--- src/rtl/cmp_arbiter_pkg.sv ---
// cmp_arbiter_pkg
// Shared definitions for the execute-stage comparator arbiter:
//   - cmp_func_e      : comparator function encodings (bit0 negate,
//                       bit1 unsigned, bit2 less-than / clear = equal)
//   - ID_BRANCH/ID_ALU: requester ids carried through the pipeline
//   - cmp_arb_entry_t : stage-1 / hold entry {valid, id, tag}
//   - cmp_eval        : combinational comparison used by the cmp unit
// Entry tags are CMP_ARB_TAG_W bits wide; a wider top-level TAG_W needs
// this constant raised to match.
package cmp_arbiter_pkg;

  localparam int CMP_ARB_TAG_W = 4;

  typedef enum logic [2:0] {
    EQ  = 3'b000,
    NE  = 3'b001,
    LT  = 3'b100,
    GE  = 3'b101,
    LTU = 3'b110,
    GEU = 3'b111
  } cmp_func_e;

  localparam logic ID_BRANCH = 1'b0;
  localparam logic ID_ALU    = 1'b1;

  typedef struct packed {
    logic                     valid;
    logic                     id;
    logic [CMP_ARB_TAG_W-1:0] tag;
  } cmp_arb_entry_t;

  // Both operands are widened to 33 bits so a single signed compare covers
  // the signed (sign-extended) and unsigned (zero-extended) cases.
  function automatic logic cmp_eval(input logic [31:0] a,
                                    input logic [31:0] b,
                                    input logic [2:0]  func);
    logic [32:0] ax;
    logic [32:0] bx;
    logic        outcome;
    ax = func[1] ? {1'b0, a} : {a[31], a};
    bx = func[1] ? {1'b0, b} : {b[31], b};
    if (func[2]) outcome = ($signed(ax) < $signed(bx));
    else         outcome = (a == b);
    return outcome ^ func[0];
  endfunction

endpackage

--- src/rtl/cmp_arbiter_if.sv ---
// cmp_arbiter_if
// One requester's connection to the comparator arbiter: request channel
// (valid/ready, operands, function, tag) and response channel
// (valid/ready, result, tag).
//   modport master : the requester (branch unit or ALU slt path)
//   modport slave  : the arbiter
interface cmp_arbiter_if #(
  parameter int TAG_W = 4
);
  logic             req_valid;
  logic             req_ready;
  logic [31:0]      req_a;
  logic [31:0]      req_b;
  logic [2:0]       req_func;
  logic [TAG_W-1:0] req_tag;
  logic             rsp_valid;
  logic             rsp_ready;
  logic             rsp_result;
  logic [TAG_W-1:0] rsp_tag;

  modport master (
    output req_valid, req_a, req_b, req_func, req_tag, rsp_ready,
    input  req_ready, rsp_valid, rsp_result, rsp_tag
  );

  modport slave (
    input  req_valid, req_a, req_b, req_func, req_tag, rsp_ready,
    output req_ready, rsp_valid, rsp_result, rsp_tag
  );
endinterface

--- src/rtl/cmp.sv ---
// cmp
// The core's single registered comparator: evaluates func on a/b and
// presents the outcome one clock later.
// Ports: clk, reset (sync, active-high), a, b (32), func (3), result (1).
module cmp
  import cmp_arbiter_pkg::*;
(
  input  logic        clk,
  input  logic        reset,
  input  logic [31:0] a,
  input  logic [31:0] b,
  input  logic [2:0]  func,
  output logic        result
);

  always_ff @(posedge clk) begin
    if (reset) result <= 1'b0;
    else       result <= cmp_eval(a, b, func);
  end

endmodule

--- src/rtl/cmp_arbiter_rr.sv ---
// cmp_arb_rr
// Two-way picker for the comparator arbiter. Takes the eligible mask and
// returns a one-hot (or zero) grant.
//   Default build : round-robin on ties; an internal `last` register holds
//                   the most recent winner and resets to 1 so requester 0
//                   takes the first tie.
//   CMP_ARB_FIXED_PRIO_EN defined : requester 0 always wins a tie; no state,
//                   so the clock/reset ports are not present.
// Ports: clk, reset (round-robin build only), eligible[1:0], grant[1:0].
module cmp_arb_rr (
`ifndef CMP_ARB_FIXED_PRIO_EN
  input  logic       clk,
  input  logic       reset,
`endif
  input  logic [1:0] eligible,
  output logic [1:0] grant
);

`ifdef CMP_ARB_FIXED_PRIO_EN
  assign grant = {eligible[1] & ~eligible[0], eligible[0]};
`else
  logic last;

  // On a tie the requester that did not win last time is chosen.
  always_comb begin
    grant = eligible;
    if (&eligible) grant = last ? 2'b01 : 2'b10;
  end

  always_ff @(posedge clk) begin
    if (reset)       last <= 1'b1;
    else if (|grant) last <= grant[1];
  end
`endif

endmodule

--- src/rtl/cmp_arbiter.sv ---
// cmp_arbiter
// Shares the registered comparator between the branch unit (port 0) and
// the ALU set-less-than path (port 1). One request is granted per cycle,
// its result comes back one cycle later on the owner's response channel
// with the owner's tag, and is parked in a per-port hold register if the
// owner is not ready to take it.
// Ports:
//   clk, reset : clock, synchronous active-high reset
//   p0, p1     : cmp_arbiter_if.slave for requester 0 (branch) / 1 (ALU)
// Configuration: define CMP_ARB_FIXED_PRIO_EN for fixed priority
// (requester 0 wins ties); default build is round-robin.
module cmp_arbiter
  import cmp_arbiter_pkg::*;
#(
  parameter int TAG_W = CMP_ARB_TAG_W
) (
  input  logic         clk,
  input  logic         reset,
  cmp_arbiter_if.slave p0,
  cmp_arbiter_if.slave p1
);

  logic [1:0]       req_valid;
  logic [1:0]       rsp_ready;
  logic [31:0]      req_a    [2];
  logic [31:0]      req_b    [2];
  logic [2:0]       req_func [2];
  logic [TAG_W-1:0] req_tag  [2];

  logic [1:0]       eligible;
  logic [1:0]       grant;
  logic             winner;
  logic [1:0]       inflight;
  logic [1:0]       rsp_valid;
  logic [1:0]       rsp_result;
  logic [TAG_W-1:0] rsp_tag  [2];

  logic [31:0]      cmp_a;
  logic [31:0]      cmp_b;
  logic [2:0]       cmp_func;
  logic             cmp_result;

  cmp_arb_entry_t   s1_q;
  cmp_arb_entry_t   hold_q [2];
  logic [1:0]       hold_res_q;

  assign req_valid   = {p1.req_valid, p0.req_valid};
  assign rsp_ready   = {p1.rsp_ready, p0.rsp_ready};
  assign req_a[0]    = p0.req_a;
  assign req_a[1]    = p1.req_a;
  assign req_b[0]    = p0.req_b;
  assign req_b[1]    = p1.req_b;
  assign req_func[0] = p0.req_func;
  assign req_func[1] = p1.req_func;
  assign req_tag[0]  = p0.req_tag;
  assign req_tag[1]  = p1.req_tag;

  assign p0.req_ready  = grant[ID_BRANCH];
  assign p1.req_ready  = grant[ID_ALU];
  assign p0.rsp_valid  = rsp_valid[ID_BRANCH];
  assign p1.rsp_valid  = rsp_valid[ID_ALU];
  assign p0.rsp_result = rsp_result[ID_BRANCH];
  assign p1.rsp_result = rsp_result[ID_ALU];
  assign p0.rsp_tag    = rsp_tag[ID_BRANCH];
  assign p1.rsp_tag    = rsp_tag[ID_ALU];

  // A requester may issue only when it has no outstanding response, or its
  // outstanding one is leaving straight from the comparator this cycle.
  // Everything is masked during reset so a result caught in flight by a
  // reset is never shown.
  always_comb begin
    inflight   = '0;
    eligible   = '0;
    rsp_valid  = '0;
    rsp_result = '0;
    rsp_tag[0] = '0;
    rsp_tag[1] = '0;
    for (int n = 0; n < 2; n++) begin
      inflight[n] = s1_q.valid && (s1_q.id == 1'(n));
      eligible[n] = !reset && req_valid[n] && !hold_q[n].valid &&
                    !(inflight[n] && !rsp_ready[n]);
      if (!reset) begin
        if (hold_q[n].valid) begin
          rsp_valid[n]  = 1'b1;
          rsp_result[n] = hold_res_q[n];
          rsp_tag[n]    = TAG_W'(hold_q[n].tag);
        end else if (inflight[n]) begin
          rsp_valid[n]  = 1'b1;
          rsp_result[n] = cmp_result;
          rsp_tag[n]    = TAG_W'(s1_q.tag);
        end
      end
    end
  end

  cmp_arb_rr u_pick (
`ifndef CMP_ARB_FIXED_PRIO_EN
    .clk      (clk),
    .reset    (reset),
`endif
    .eligible (eligible),
    .grant    (grant)
  );

  assign winner   = grant[ID_ALU];
  assign cmp_a    = winner ? req_a[1]    : req_a[0];
  assign cmp_b    = winner ? req_b[1]    : req_b[0];
  assign cmp_func = winner ? req_func[1] : req_func[0];

  cmp u_cmp (
    .clk    (clk),
    .reset  (reset),
    .a      (cmp_a),
    .b      (cmp_b),
    .func   (cmp_func),
    .result (cmp_result)
  );

  // Stage 1 tracks whose result the comparator will present next cycle.
  // A result the owner refuses is parked in that owner's hold register;
  // eligibility guarantees a hold is never overwritten.
  always_ff @(posedge clk) begin
    if (reset) begin
      s1_q       <= '0;
      hold_q[0]  <= '0;
      hold_q[1]  <= '0;
      hold_res_q <= '0;
    end else begin
      s1_q.valid <= |grant;
      s1_q.id    <= winner;
      s1_q.tag   <= CMP_ARB_TAG_W'(winner ? req_tag[1] : req_tag[0]);
      for (int n = 0; n < 2; n++) begin
        if (hold_q[n].valid) begin
          if (rsp_ready[n]) hold_q[n].valid <= 1'b0;
        end else if (inflight[n] && !rsp_ready[n]) begin
          hold_q[n]     <= s1_q;
          hold_res_q[n] <= cmp_result;
        end
      end
    end
  end

endmodule
--- src/flat_wrapper.sv ---
// flat-port wrapper written by rule: the top's interface ports become plain ports
module cmp_arbiter_flat import cmp_arbiter_pkg::*;
#(
  parameter int TAG_W = CMP_ARB_TAG_W
)
  (clk, reset, p0_req_valid, p0_req_a, p0_req_b, p0_req_func, p0_req_tag, p0_rsp_ready, p0_req_ready, p0_rsp_valid, p0_rsp_result, p0_rsp_tag, p1_req_valid, p1_req_a, p1_req_b, p1_req_func, p1_req_tag, p1_rsp_ready, p1_req_ready, p1_rsp_valid, p1_rsp_result, p1_rsp_tag);
  cmp_arbiter_if #(.TAG_W(TAG_W)) p0_i ();
  cmp_arbiter_if #(.TAG_W(TAG_W)) p1_i ();
  input  logic clk;
  input  logic reset;
  input wire logic [$bits(p0_i.req_valid)-1:0] p0_req_valid;
  input wire logic [$bits(p0_i.req_a)-1:0] p0_req_a;
  input wire logic [$bits(p0_i.req_b)-1:0] p0_req_b;
  input wire logic [$bits(p0_i.req_func)-1:0] p0_req_func;
  input wire logic [$bits(p0_i.req_tag)-1:0] p0_req_tag;
  input wire logic [$bits(p0_i.rsp_ready)-1:0] p0_rsp_ready;
  output wire logic [$bits(p0_i.req_ready)-1:0] p0_req_ready;
  output wire logic [$bits(p0_i.rsp_valid)-1:0] p0_rsp_valid;
  output wire logic [$bits(p0_i.rsp_result)-1:0] p0_rsp_result;
  output wire logic [$bits(p0_i.rsp_tag)-1:0] p0_rsp_tag;
  input wire logic [$bits(p1_i.req_valid)-1:0] p1_req_valid;
  input wire logic [$bits(p1_i.req_a)-1:0] p1_req_a;
  input wire logic [$bits(p1_i.req_b)-1:0] p1_req_b;
  input wire logic [$bits(p1_i.req_func)-1:0] p1_req_func;
  input wire logic [$bits(p1_i.req_tag)-1:0] p1_req_tag;
  input wire logic [$bits(p1_i.rsp_ready)-1:0] p1_rsp_ready;
  output wire logic [$bits(p1_i.req_ready)-1:0] p1_req_ready;
  output wire logic [$bits(p1_i.rsp_valid)-1:0] p1_rsp_valid;
  output wire logic [$bits(p1_i.rsp_result)-1:0] p1_rsp_result;
  output wire logic [$bits(p1_i.rsp_tag)-1:0] p1_rsp_tag;
  assign p0_i.req_valid = p0_req_valid;
  assign p0_i.req_a = p0_req_a;
  assign p0_i.req_b = p0_req_b;
  assign p0_i.req_func = p0_req_func;
  assign p0_i.req_tag = p0_req_tag;
  assign p0_i.rsp_ready = p0_rsp_ready;
  assign p0_req_ready = p0_i.req_ready;
  assign p0_rsp_valid = p0_i.rsp_valid;
  assign p0_rsp_result = p0_i.rsp_result;
  assign p0_rsp_tag = p0_i.rsp_tag;
  assign p1_i.req_valid = p1_req_valid;
  assign p1_i.req_a = p1_req_a;
  assign p1_i.req_b = p1_req_b;
  assign p1_i.req_func = p1_req_func;
  assign p1_i.req_tag = p1_req_tag;
  assign p1_i.rsp_ready = p1_rsp_ready;
  assign p1_req_ready = p1_i.req_ready;
  assign p1_rsp_valid = p1_i.rsp_valid;
  assign p1_rsp_result = p1_i.rsp_result;
  assign p1_rsp_tag = p1_i.rsp_tag;
  cmp_arbiter #(.TAG_W(TAG_W)) u_core (.clk(clk), .reset(reset), .p0(p0_i), .p1(p1_i));
endmodule
--- config.mk ---
export PLATFORM = asap7
export DESIGN_NAME = cmp_arbiter_flat
export DESIGN_NICKNAME = d
export VERILOG_FILES = /design/src/rtl/cmp_arbiter_pkg.sv /design/src/rtl/cmp_arbiter_if.sv /design/src/rtl/cmp.sv /design/src/rtl/cmp_arbiter_rr.sv /design/src/rtl/cmp_arbiter.sv /design/src/flat_wrapper.sv
export SDC_FILE = /design/constraint.sdc
export NUM_CORES = 1
export LEC_CHECK = 0
export BUFFER_PORTS_ARGS = -buffer_cell BUFx2_ASAP7_75t_R
export CAP_MARGIN = 0
export CORE_MARGIN = 2
export CORE_UTILIZATION = 50
export CORNER = TC
export CTS_BUF_LIST = BUFx4_ASAP7_75t_R BUFx8_ASAP7_75t_R
export CTS_CLUSTER_DIAMETER = 10
export DETAILED_ROUTE_END_ITERATION = 12
export PLACE_DENSITY_LB_ADDON = 0.2
export SYNTH_ARGS = -nofsm -noshare
export SYNTH_HDL_FRONTEND = slang
export SYNTH_SLANG_ARGS = --single-unit
--- constraint.sdc ---
# times in ps, capacitances in fF
create_clock -name clk -period 860 [get_ports clk]
set_input_delay 129 -clock clk [delete_from_list [all_inputs] [get_ports clk]]
set_output_delay 129 -clock clk [all_outputs]
set_load 1 [all_outputs]
==> results of run 1 <==
## cell usage after synthesis (5+ instances only)
library cell | n | area (µm²)
INVx1 | 72 | 3.15
OA211x2 | 44 | 5.13
AO21x1 | 41 | 3.59
XNOR2x2 | 29 | 4.65
AND3x1 | 27 | 2.36
NAND2x1 | 26 | 2.27
AND2x2 | 25 | 2.19
BUFx2 | 20 | 1.46
DFFHQNx1 | 20 | 5.83
OAI22x1 | 19 | 2.77
AOI21x1 | 14 | 1.63
NOR2x1 | 13 | 1.14
OR3x1 | 12 | 1.05
OR2x2 | 10 | 0.875
AO221x1 | 9 | 1.31
OA21x2 | 8 | 0.816
OR4x1 | 8 | 0.816
XOR2x2 | 8 | 1.28
AND4x1 | 7 | 0.714
BUFx3 | 6 | 0.525
MAJx2 | 5 | 0.656
## cell type report
type | instances | area [µm²]
clock buffer | 4 | 0.481
fill | 555 | 31.4
inverter | 75 | 3.32
multi-input combinational | 325 | 36.4
sequential | 20 | 5.83
tap | 70 | 2.04
timing repair buffer | 162 | 11.8
## power by group
group | leakage (nW) | internal [mW] | total, mW | switching, mW
Clock | 0.597 | 0.0102 | 0.0186 | 0.00843
Sequential | 4.45 | 0.0291 | 0.0311 | 0.00192
Combinational | 44.0 | 0.0358 | 0.0647 | 0.0289
## through the flow
| step | utilization | hold WS (ps) |
|---|---|---|
| CTS | 0.656 | 55.1 |
| floorplan | - | 53.3 |
| global route | 0.656 | 57.0 |
| detailed placement | 0.651 | 54.8 |
| global placement | 0.651 | 54.5 |
| finish | 0.656 | 55.3 |
## path summary, 6_finish.rpt
path	startpoint	to	slack, ps	cells after the start
worst max-delay path	reset	p0_req_ready	244	6
worst min-delay path	u_core.hold_q[1][0]	u_core.hold_q[1][0]	55	1
worst max register to register	u_core.hold_q[0][5]	u_core.u_cmp.result	295	11
worst min register to register	u_core.hold_q[1][0]	u_core.hold_q[1][0]	55	1
## worst max-delay path: stages
cell     delay, ps
BUFx2           33
OR4x1          111
OAI21x1         38
BUFx3           93
AND2x2          44
BUFx2           20
## registers in the layout (all words and copies together), names as in the netlist
register             flops
u_core.hold_q           10
u_core.hold_res_q        2
u_core.s1_q              6
u_core.u_cmp.result      1
u_core.u_pick.last       1
## routing by layer
metal  share of wire  routed length, µm
M3              0.41                555
M6                 0                  0
M2              0.35                475
M5             0.097                131
M4              0.14                182
M7                 0                  0
## cell families after synthesis
family / Yosys count / share of synthesized area
buffers and inverters: 102 / 0.114
xor gates and xnor gates: 38 / 0.128
adders and majority gates: 5 / 0.0138
DFF: 20 / 0.122
AOI/OAI and AO/OA: 148 / 0.365
and+or+nand+nor: 134 / 0.257
==> Implementation_results.wiki, run 1 <==
{| class="wikitable"
! Metric !! Value
|-
| Average size of a mapped cell || ~0.11 µm²
|-
| Total wirelength of the detailed-routed design || around 1.3 mm
|-
| Count of distinct cell types in the synthesized netlist || 37
|-
| Latest clock arrival within the worst-skew pair || just over 50 ps
|-
| Time the worst path needs with I/O delays and setup || 616 ps
|-
| Number of buffers added on ports || 161
|-
| Cell row count || 35
|-
| NumNets Final || 735
|-
| Register clock-pin slew on the reported worst setup and hold paths || 22 ps
|-
| Worst min-delay path category || register to register
|-
| Total routing usage reported by global routing || 0.0809
|-
| Primary FF master, synth || DFFHQNx1
|-
| Overall die width || approximately 14 µm
|-
| Routing layer with the top usage in global route || M2
|-
| Cells after synthesis || 447
|-
| DRC violations left || 0
|-
| Final HPWL from detailed placement || 1.16 mm
|-
| Placeable core area || ~91 µm²
|-
| Total number of clock tree sinks || 20
|-
| Proportion of layout cells with a drive suffix above 1 || 0.520
|-
| Net count after synthesis || 595
|-
| Worst path required time || ~730 ps
|-
| Placed standard-cell area || a little under 60 µm²
|-
| Critical path type || input pin to output pin
|-
| Effective utilization at floorplan || 0.522
|-
| Placed Instances || ~650
|-
| Non-filler cells, final || between 600 and 700
|-
| Final global-route overflow total || 0
|-
| Cell area after technology mapping || ~48 µm²
|-
| Final cycle utilization of the critical path || 0.716
|-
| Share of synthesized area occupied by flip-flops and latches || 0.122
|-
| Cell area after layout || about 60 µm²
|-
| Unrepaired setup endpoints after global routing || false
|-
| Worst Setup Slack, final || between 200 and 250 ps
|-
| Clock buffer count from CTS || 3
|-
| Leakage power of the design || roughly 50 nW
|-
| VDD IR-drop max || 0.000967 V
|-
| Cells resized by post-CTS repair || 0
|-
| Number of antenna cells inserted || 0
|-
| Fin. Hold Viols || 0
|-
| Pin count of the biggest net entering global routing || 71
|-
| Number of H-tree levels || 1
|-
| Warnings, synthesis || 1
|-
| Count of vias placed by the detailed router || between 4000 and 5000
|-
| # hold bufs at CTS || 0
|-
| Setup Slack @ Placement || 218 ps
|-
| Post-route clock skew || 2.74 ps
|-
| Count of max-cap constraint violations || 0
|-
| Power density cells || about 1900 nW/µm²
|-
| Synth async-reset ratio || 0
|-
| Worst endpoint data arrival time || a little under 500 ps
|-
| First-pass GRT wire length || 2.08 mm
|-
| Maximum number of buffers from clock root to sink || 2
|-
| Via count of the first global-routing pass || between 4000 and 5000
|-
| Die boundary height || 13.8 µm
|-
| Setup Total Neg Slack || 0 ps
|-
| Post-CTS Setup Repair Bufs || 0
|-
| Most frequent standard cell in the layout excluding fill and tap cells || BUFx2
|-
| Ports placed on the boundary || roughly 160
|-
| M3 layer usage reported by global route || 0.144
|-
| CP Max Fanout || 70
|-
| Total Power || between 0.1 and 0.15 mW
|-
| Setup-failing EPs final || 0
|-
| Worst setup SP type || input pin
|-
| Post-DR vias/cell || about 7.0
|-
| Slew @ Worst Pin || between 200 and 250 ps
|-
| Number of max-slew violations in the final report || 0
|-
| Final routed wire length divided by cell count || 2.05 µm
|-
| Number of synthesized register bits || 20
|-
| Gpl congestion || 0.586
|-
| M4 demand-to-capacity share in global routing || 0.0494
|-
| Worst slew margin relative to its limit || 0.364
|-
| Detailed-routing iteration count for the pre-antenna-repair pass || 3
|-
| GR Layer Usage M2 || 0.159
|-
| Drt initial violations || approximately 180
|-
| TritonCTS clock tree || built
|-
| Commonest cells after routing, fill and taps aside || 161 x BUFx2, 72 x INVx1, 44 x OA211x2
|-
| Antenna Violating Nets Remaining || 0
|-
| Area Growth Syn to Fin || 25.7%
|-
| CTS Root Buffer Type || BUFx4
|-
| Overall die area || roughly 190 µm²
|-
| Sort of element at the end of the critical path || output pin
|-
| Outcome || finished, final reports clean
|-
| Maximum operating frequency || 1620 MHz
|}
Power figures use the tool's default switching activity.
==> inputs of run 2 (changes only) <==
--- a/config.mk
+++ b/config.mk
@@ -8,7 +8,7 @@
 export BUFFER_PORTS_ARGS = -buffer_cell BUFx2_ASAP7_75t_R
 export CAP_MARGIN = 0
 export CORE_MARGIN = 2
-export CORE_UTILIZATION = 50
+export CORE_UTILIZATION = 46
 export CORNER = TC
 export CTS_BUF_LIST = BUFx4_ASAP7_75t_R BUFx8_ASAP7_75t_R
 export CTS_CLUSTER_DIAMETER = 10
==> constraint.sdc (replaced) <==
# times in ps, capacitances in fF
create_clock -name clk -period 510 [get_ports clk]
set_input_delay 76.5 -clock clk [delete_from_list [all_inputs] [get_ports clk]]
set_output_delay 76.5 -clock clk [all_outputs]
set_load 1 [all_outputs]
==> run 2 against run 1 <==
First-iteration DRC count decreased by 22%. Worst hold slack got worse by 3.3 ps. Global-route usage decreased by 0.25 points. Clock skew decreased by 0.43 ps.
==> Implementation_results.wiki, run 2 (synthesized netlist as in run 1, its figures left out) <==
{| class="wikitable"
! Metric !! Value
|-
| End of the worst hold path || u_core.hold_q[1][5]
|-
| Latest clock arrival within the worst-skew pair || 52 ps
|-
| VDD IR-drop max || ~0.0018 V
|-
| Sort of element at the end of the critical path || register
|-
| Slew @ Worst Pin || around 150 ps
|-
| Post-CTS Setup Repair Bufs || 0
|-
| Seq. cell area || ~6 µm²
|-
| Area Growth Syn to Fin || 27.1%
|-
| Maximum operating frequency || 2060 MHz
|-
| Proportion of layout cells with a drive suffix above 1 || 0.525
|-
| Post-Route Hold Slack || between 50 and 60 ps
|-
| Multi-input gate area in the final layout || approximately 36 µm²
|-
| Total routing usage reported by global routing || 0.0784
|-
| Placeable core area || a little over 100 µm²
|-
| Placed Instances || between 600 and 700
|-
| Setup Slack @ Placement || between 15 and 20 ps
|-
| Effective utilization at floorplan || 0.473
|-
| Setup Total Neg Slack || 0 ps
|-
| Cells resized by post-CTS repair || 0
|-
| Worst path required time || approximately 550 ps
|-
| Total number of clock tree sinks || 20
|-
| First-pass GRT wire length || 2.08 mm
|-
| Total Power || 0.190 mW
|-
| Post-route core utilization || 0.601
|-
| Largest register by flop count || u_core.hold_q
|-
| TritonCTS clock tree || built
|-
| Cell depth of the worst flop-to-flop path || 11
|-
| Unrepaired setup endpoints after global routing || false
|-
| Drt initial violations || 140
|-
| Outcome || finished, final reports clean
|-
| Pin count of the biggest net entering global routing || roughly 70
|-
| Via count of the first global-routing pass || 4348
|-
| Setup-failing EPs final || 0
|-
| Filler cell count || about 620
|-
| Gpl congestion || about 0.56
|-
| Power density cells || around 3100 nW/µm²
|-
| Number of H-tree levels || 1
|-
| Beginning of the worst hold path || p1_rsp_ready
|-
| CP Max Fanout || 70
|-
| DRC violations left || 0
|-
| Most frequent standard cell in the layout excluding fill and tap cells || BUFx2
|-
| Final HPWL from detailed placement || 1.18 mm
|-
| Antenna Violating Nets Remaining || 0
|-
| Cell row count || 37
|-
| Post-route clock skew || around 2.3 ps
|-
| Count of vias placed by the detailed router || roughly 4600
|-
| Final cycle utilization of the critical path || 0.952
|-
| Total wirelength of the detailed-routed design || 1.37 mm
|-
| Worst Setup Slack, final || about 24 ps
|-
| Non-filler cells, final || approximately 670
|-
| Total length of routed M4 wires || between 200 and 250 µm
|-
| Die boundary height || 14.2 µm
|-
| Overall die width || between 10 and 15 µm
|-
| Clock buffer count from CTS || 3
|-
| Final global-route overflow total || 0
|-
| Biggest registers after layout || u_core.hold_q (10), u_core.s1_q (6), u_core.hold_res_q (2)
|-
| Critical path type || register to register
|-
| Number of buffers added on ports || 161
|-
| Register clock-pin slew on the reported worst setup and hold paths || ~23 ps
|-
| Cell area after layout || ~60 µm²
|-
| Number of antenna cells inserted || 0
|-
| # hold bufs at CTS || 0
|-
| Number of cells traversed by the worst hold path || 3
|-
| Number of max-slew violations in the final report || 0
|-
| Count of max-cap constraint violations || 0
|-
| Detailed-routing iteration count for the pre-antenna-repair pass || 5
|-
| CTS Root Buffer Type || BUFx4
|-
| Final routed wire length divided by cell count || around 2 µm
|-
| Worst slew margin relative to its limit || 0.527
|-
| Worst setup SP type || register
|-
| Overall die area || ~200 µm²
|-
| Flop-to-flop setup slack || roughly 24 ps
|-
| Fin. Hold Viols || 0
|-
| Placed standard-cell area || between 60 and 70 µm²
|-
| Worst R2R Start || u_core.s1_q[4]
|-
| Post-DR vias/cell || around 7
|-
| Ports placed on the boundary || around 160
|-
| Wire length on M3 || 521 µm
|-
| Time the worst path needs with I/O delays and setup || slightly below 500 ps
|-
| Worst min-delay path category || input pin to register
|-
| Number of flip-flops under the largest register name || 10
|-
| Leakage power of the design || 49.9 nW
|-
| Commonest cells after routing, fill and taps aside || 161 x BUFx2, 72 x INVx1, 44 x OA211x2
|-
| Maximum number of buffers from clock root to sink || 2
|-
| Worst endpoint data arrival time || 530 ps
|-
| Reg-to-Reg End || u_core.u_cmp.result
|-
| NumNets Final || roughly 740
|-
| Wl on M2 || between 400 and 500 µm
|}
==> run 2: cell types whose count changed in the layout (fill, tap and decap cells not counted), sizes merged <==
cell / delta
INV: +1
BUF: +5
==> run 2: final cells by class <==
type,count,share of cell area
clock buffer,3,0.00505
clock inverter,1,0.00120
inverter,75,0.0549
multi-input combinational,325,0.601
sequential,20,0.0962
tap,74,0.0356
timing repair buffer,168,0.206
==> run 2: metal layers <==
metal	track usage	vias up
M6	0	0
M2	0.161	2340
M7	0	-
M1	-	1855
M4	0.0546	79
M3	0.132	335
M5	0.0429	2
==> run 2: worst max path at each step <==
| stage | from | endpoint | slack, ps | depth (start not counted) |
|---|---|---|---|---|
| after global placement | reset | u_core.u_cmp.result | 21 | 12 |
| after detailed placement | reset | u_core.u_cmp.result | 15 | 12 |
| after floorplan | p1_rsp_ready | u_core.u_cmp.result | 103 | 12 |
| final | u_core.s1_q[4] | u_core.u_cmp.result | 24 | 11 |
| after global routing | u_core.s1_q[4] | u_core.u_cmp.result | 26 | 11 |
| after CTS | u_core.s1_q[4] | u_core.u_cmp.result | 49 | 11 |
==> run 2: power by group <==
| group | switching, mW | internal, mW |
|---|---|---|
| Clock | 0.0153 | 0.0115 |
| Sequential | 0.00322 | 0.0491 |
| Combinational | 0.0491 | 0.0614 |
| Total | 0.0676 | 0.122 |
==> run 2: critical path, cell delays in order, from the launching register on <==
cell and delay, ps:
DFFHQNx1 69, OR3x1 28, AND4x2 57, OAI21x1 26, BUFx6f 36, OA211x2 74
OA21x2 26, AO221x1 35, NAND3x1 16, AND3x1 31, AO21x1 19, AO21x2 19
==> inputs of run 3 (changes only) <==
--- a/config.mk
+++ b/config.mk
@@ -5,10 +5,11 @@
 export SDC_FILE = /design/constraint.sdc
 export NUM_CORES = 1
 export LEC_CHECK = 0
+export ABC_AREA = 1
 export BUFFER_PORTS_ARGS = -buffer_cell BUFx2_ASAP7_75t_R
 export CAP_MARGIN = 0
 export CORE_MARGIN = 2
-export CORE_UTILIZATION = 46
+export CORE_UTILIZATION = 48
 export CORNER = TC
 export CTS_BUF_LIST = BUFx4_ASAP7_75t_R BUFx8_ASAP7_75t_R
 export CTS_CLUSTER_DIAMETER = 10
==> run 3 against run 2 <==
Area after synthesis grew 21%. Combinational power is 41% higher. Non-clock buffer count increased by 8. Sequential share of layout area shrank 1.4 points. Register-to-register slack improved by 12 ps. Critical path type unchanged. Largest power group unchanged.
==> Implementation_results.wiki, run 3 <==
{| class="wikitable"
! Metric !! Value
|-
| Outcome || finished, final reports clean
|-
| Final HPWL from detailed placement || approximately 1.3 mm
|-
| Critical path type || register to register
|-
| Number of max-slew violations in the final report || 0
|-
| Final routed wire length divided by cell count || roughly 1.9 µm
|-
| Cell depth of the worst flop-to-flop path || 17
|-
| Power density cells || 3310 nW/µm²
|-
| Slew @ Worst Pin || 103 ps
|-
| Overall die area || 224 µm²
|-
| Number of buffers added on ports || around 160
|-
| Post-route clock skew || 2.51 ps
|-
| Overall die width || around 15 µm
|-
| Clock buffer count from CTS || 3
|-
| Share of the synthesized area in the top cell type || 0.205
|-
| Gpl congestion || around 0.57
|-
| Post-Route Hold Slack || between 40 and 50 ps
|-
| Wl on M2 || ~560 µm
|-
| Count of distinct cell types in the synthesized netlist || 32
|-
| VDD IR-drop max || between 0.002 and 0.0025 V
|-
| Flop-to-flop setup slack || roughly 36 ps
|-
| DRC violations left || 0
|-
| Worst setup SP type || register
|-
| Post-route core utilization || 0.602
|-
| Setup-failing EPs final || 0
|-
| Maximum number of buffers from clock root to sink || 2
|-
| # hold bufs at CTS || 0
|-
| Proportion of layout cells with a drive suffix above 1 || 0.336
|-
| Average size of a mapped cell || between 0.1 and 0.15 µm²
|-
| Commonest cells after routing, fill and taps aside || 161 x BUFx2, 135 x NAND2x1, 105 x INVx1
|-
| Cells after synthesis || 561
|-
| Via count of the first global-routing pass || 4910
|-
| Number of antenna cells inserted || 0
|-
| NumNets Final || approximately 860
|-
| TritonCTS clock tree || built
|-
| Time the worst path needs with I/O delays and setup || about 470 ps
|-
| Number of flip-flops under the largest register name || 10
|-
| Filler cell count || between 700 and 800
|-
| Wire length on M3 || about 640 µm
|-
| Largest register by flop count || u_core.hold_q
|-
| Latest clock arrival within the worst-skew pair || about 52 ps
|-
| Most common cell in the netlist || NAND2x1
|-
| Cells resized by post-CTS repair || 0
|-
| Net count after synthesis || 709
|-
| Setup Total Neg Slack || 0 ps
|-
| Total length of routed M4 wires || 180 µm
|-
| Pin count of the biggest net entering global routing || 32
|-
| Cell row count || 40
|-
| Most frequent cells after synthesis || 135 x NAND2x1, 105 x INVx1, 64 x OAI21x1
|-
| Placeable core area || between 100 and 150 µm²
|-
| Sort of element at the end of the critical path || register
|-
| Number of H-tree levels || 1
|-
| Total wirelength of the detailed-routed design || between 1 and 1.5 mm
|-
| Leakage power of the design || 53.2 nW
|-
| Die boundary height || 15.0 µm
|-
| Area Growth Syn to Fin || 23.0%
|-
| Multi-input gate area in the final layout || ~44 µm²
|-
| First-pass GRT wire length || 2.36 mm
|-
| Biggest registers after layout || u_core.hold_q (10), u_core.s1_q (6), u_core.hold_res_q (2)
|-
| Worst slew margin relative to its limit || 0.679
|-
| Final cycle utilization of the critical path || 0.929
|-
| Drt initial violations || 91
|-
| Fin. Hold Viols || 0
|-
| Worst path required time || around 550 ps
|-
| Count of vias placed by the detailed router || roughly 5000
|-
| Number of cells traversed by the worst hold path || 2
|-
| Antenna Violating Nets Remaining || 0
|-
| Synth async-reset ratio || 0
|-
| Count of max-cap constraint violations || 0
|-
| Cell area after technology mapping || approximately 58 µm²
|-
| Yosys top cell by area || NAND2x1
|-
| Most frequent standard cell in the layout excluding fill and tap cells || BUFx2
|-
| Number of synthesized register bits || 20
|-
| Ports placed on the boundary || between 150 and 200
|-
| Final global-route overflow total || 0
|-
| Maximum operating frequency || approximately 2100 MHz
|-
| Effective utilization at floorplan || 0.490
|-
| Total number of clock tree sinks || 20
|-
| Total routing usage reported by global routing || 0.0781
|-
| Seq. cell area || approximately 6 µm²
|-
| Worst min-delay path category || input pin to register
|-
| Detailed-routing iteration count for the pre-antenna-repair pass || 4
|-
| Post-DR vias/cell || 6.34
|-
| Unrepaired setup endpoints after global routing || false
|-
| Warnings, synthesis || 1
|-
| CP Max Fanout || 31
|-
| CTS Root Buffer Type || BUFx4
|-
| Register clock-pin slew on the reported worst setup and hold paths || around 24 ps
|-
| Top post-synthesis cells by area || NAND2x1 20%, OAI21x1 13%, DFFHQNx1 10%
|-
| Primary FF master, synth || DFFHQNx1
|-
| Share of synthesized area occupied by flip-flops and latches || 0.101
|-
| Post-CTS Setup Repair Bufs || 0
|-
| Worst endpoint data arrival time || about 520 ps
|}
## run 3: cell count changes in the layout (fill, tap and decap cells not counted), moves of 27 or more
cell	delta
NAND2x1	+109
OA211x2	-43
INVx1	+33
NOR2x1	+32
OAI21x1	+63
NAND3x1	+27
## run 3: cell families (layout without fill, tap and decap cells)
| group | Yosys count | after routing | synth area share |
|---|---|---|---|
| compound gates | 139 | 139 | 0.267 |
| xor+xnor | 28 | 28 | 0.0791 |
| buf+inv | 134 | 288 | 0.134 |
| flops | 20 | 20 | 0.101 |
| simple gates | 240 | 240 | 0.419 |
## run 3: worst max-delay path, cell delays in order (launching register included)
cell	delay, ps
DFFHQNx1	66
NOR2x1	26
NAND2x1	21
NAND2x2	29
INVx4	14
BUFx6f	27
NAND3x1	48
NAND2x2	20
XOR2x1	29
NOR2x1	20
NAND3x1	15
NOR2x1	18
NAND2x1	16
OAI21x1	18
AND2x2	24
OAI21x1	13
AND2x4	22
NOR2x2	9
## run 3: final timing paths
| path | from | end |
|---|---|---|
| max reg2reg | u_core.s1_q[4] | u_core.u_cmp.result |
| min reg2reg | u_core.hold_q[0][3] | u_core.hold_q[0][3] |
| min | p0_req_tag[1] | u_core.s1_q[1] |
| max | u_core.s1_q[4] | u_core.u_cmp.result |
## run 3: metrics by stage
stage,instances,cell area (µm²),power [mW],worst slack (ps)
after floorplan,561,57.7,0.180,57.3
after global placement,791,70.6,0.208,32.8
after detailed placement,791,70.6,0.210,23.9
after CTS,795,71.0,0.236,44.7
after global routing,795,71.0,0.245,23.4
final,795,71.0,0.235,36.0
## run 3: metal layers
layer  vias to the layer above  global-route usage  part of all wire
M7                           -                   0                 0
M5                           0              0.0296             0.070
M6                           0                   0                 0
M1                        2066                   -                 -
M3                         316               0.147              0.43
M4                          82              0.0367              0.12
M2                        2577               0.169              0.38
## run 3: power breakdown
group | switching [mW] | internal, mW | leakage [nW]
combinational | 0.0884 | 0.0687 | 48.3
sequential | 0.00152 | 0.0491 | 4.45
clock | 0.0153 | 0.0115 | 0.435
## run 3: area by class of cell
class                      count  area share
sequential                    20      0.0822
clock inverter                 1     0.00103
multi-input combinational    407       0.622
tap                           80      0.0329
timing repair buffer         176       0.190
clock buffer                   3     0.00431
inverter                     108      0.0680
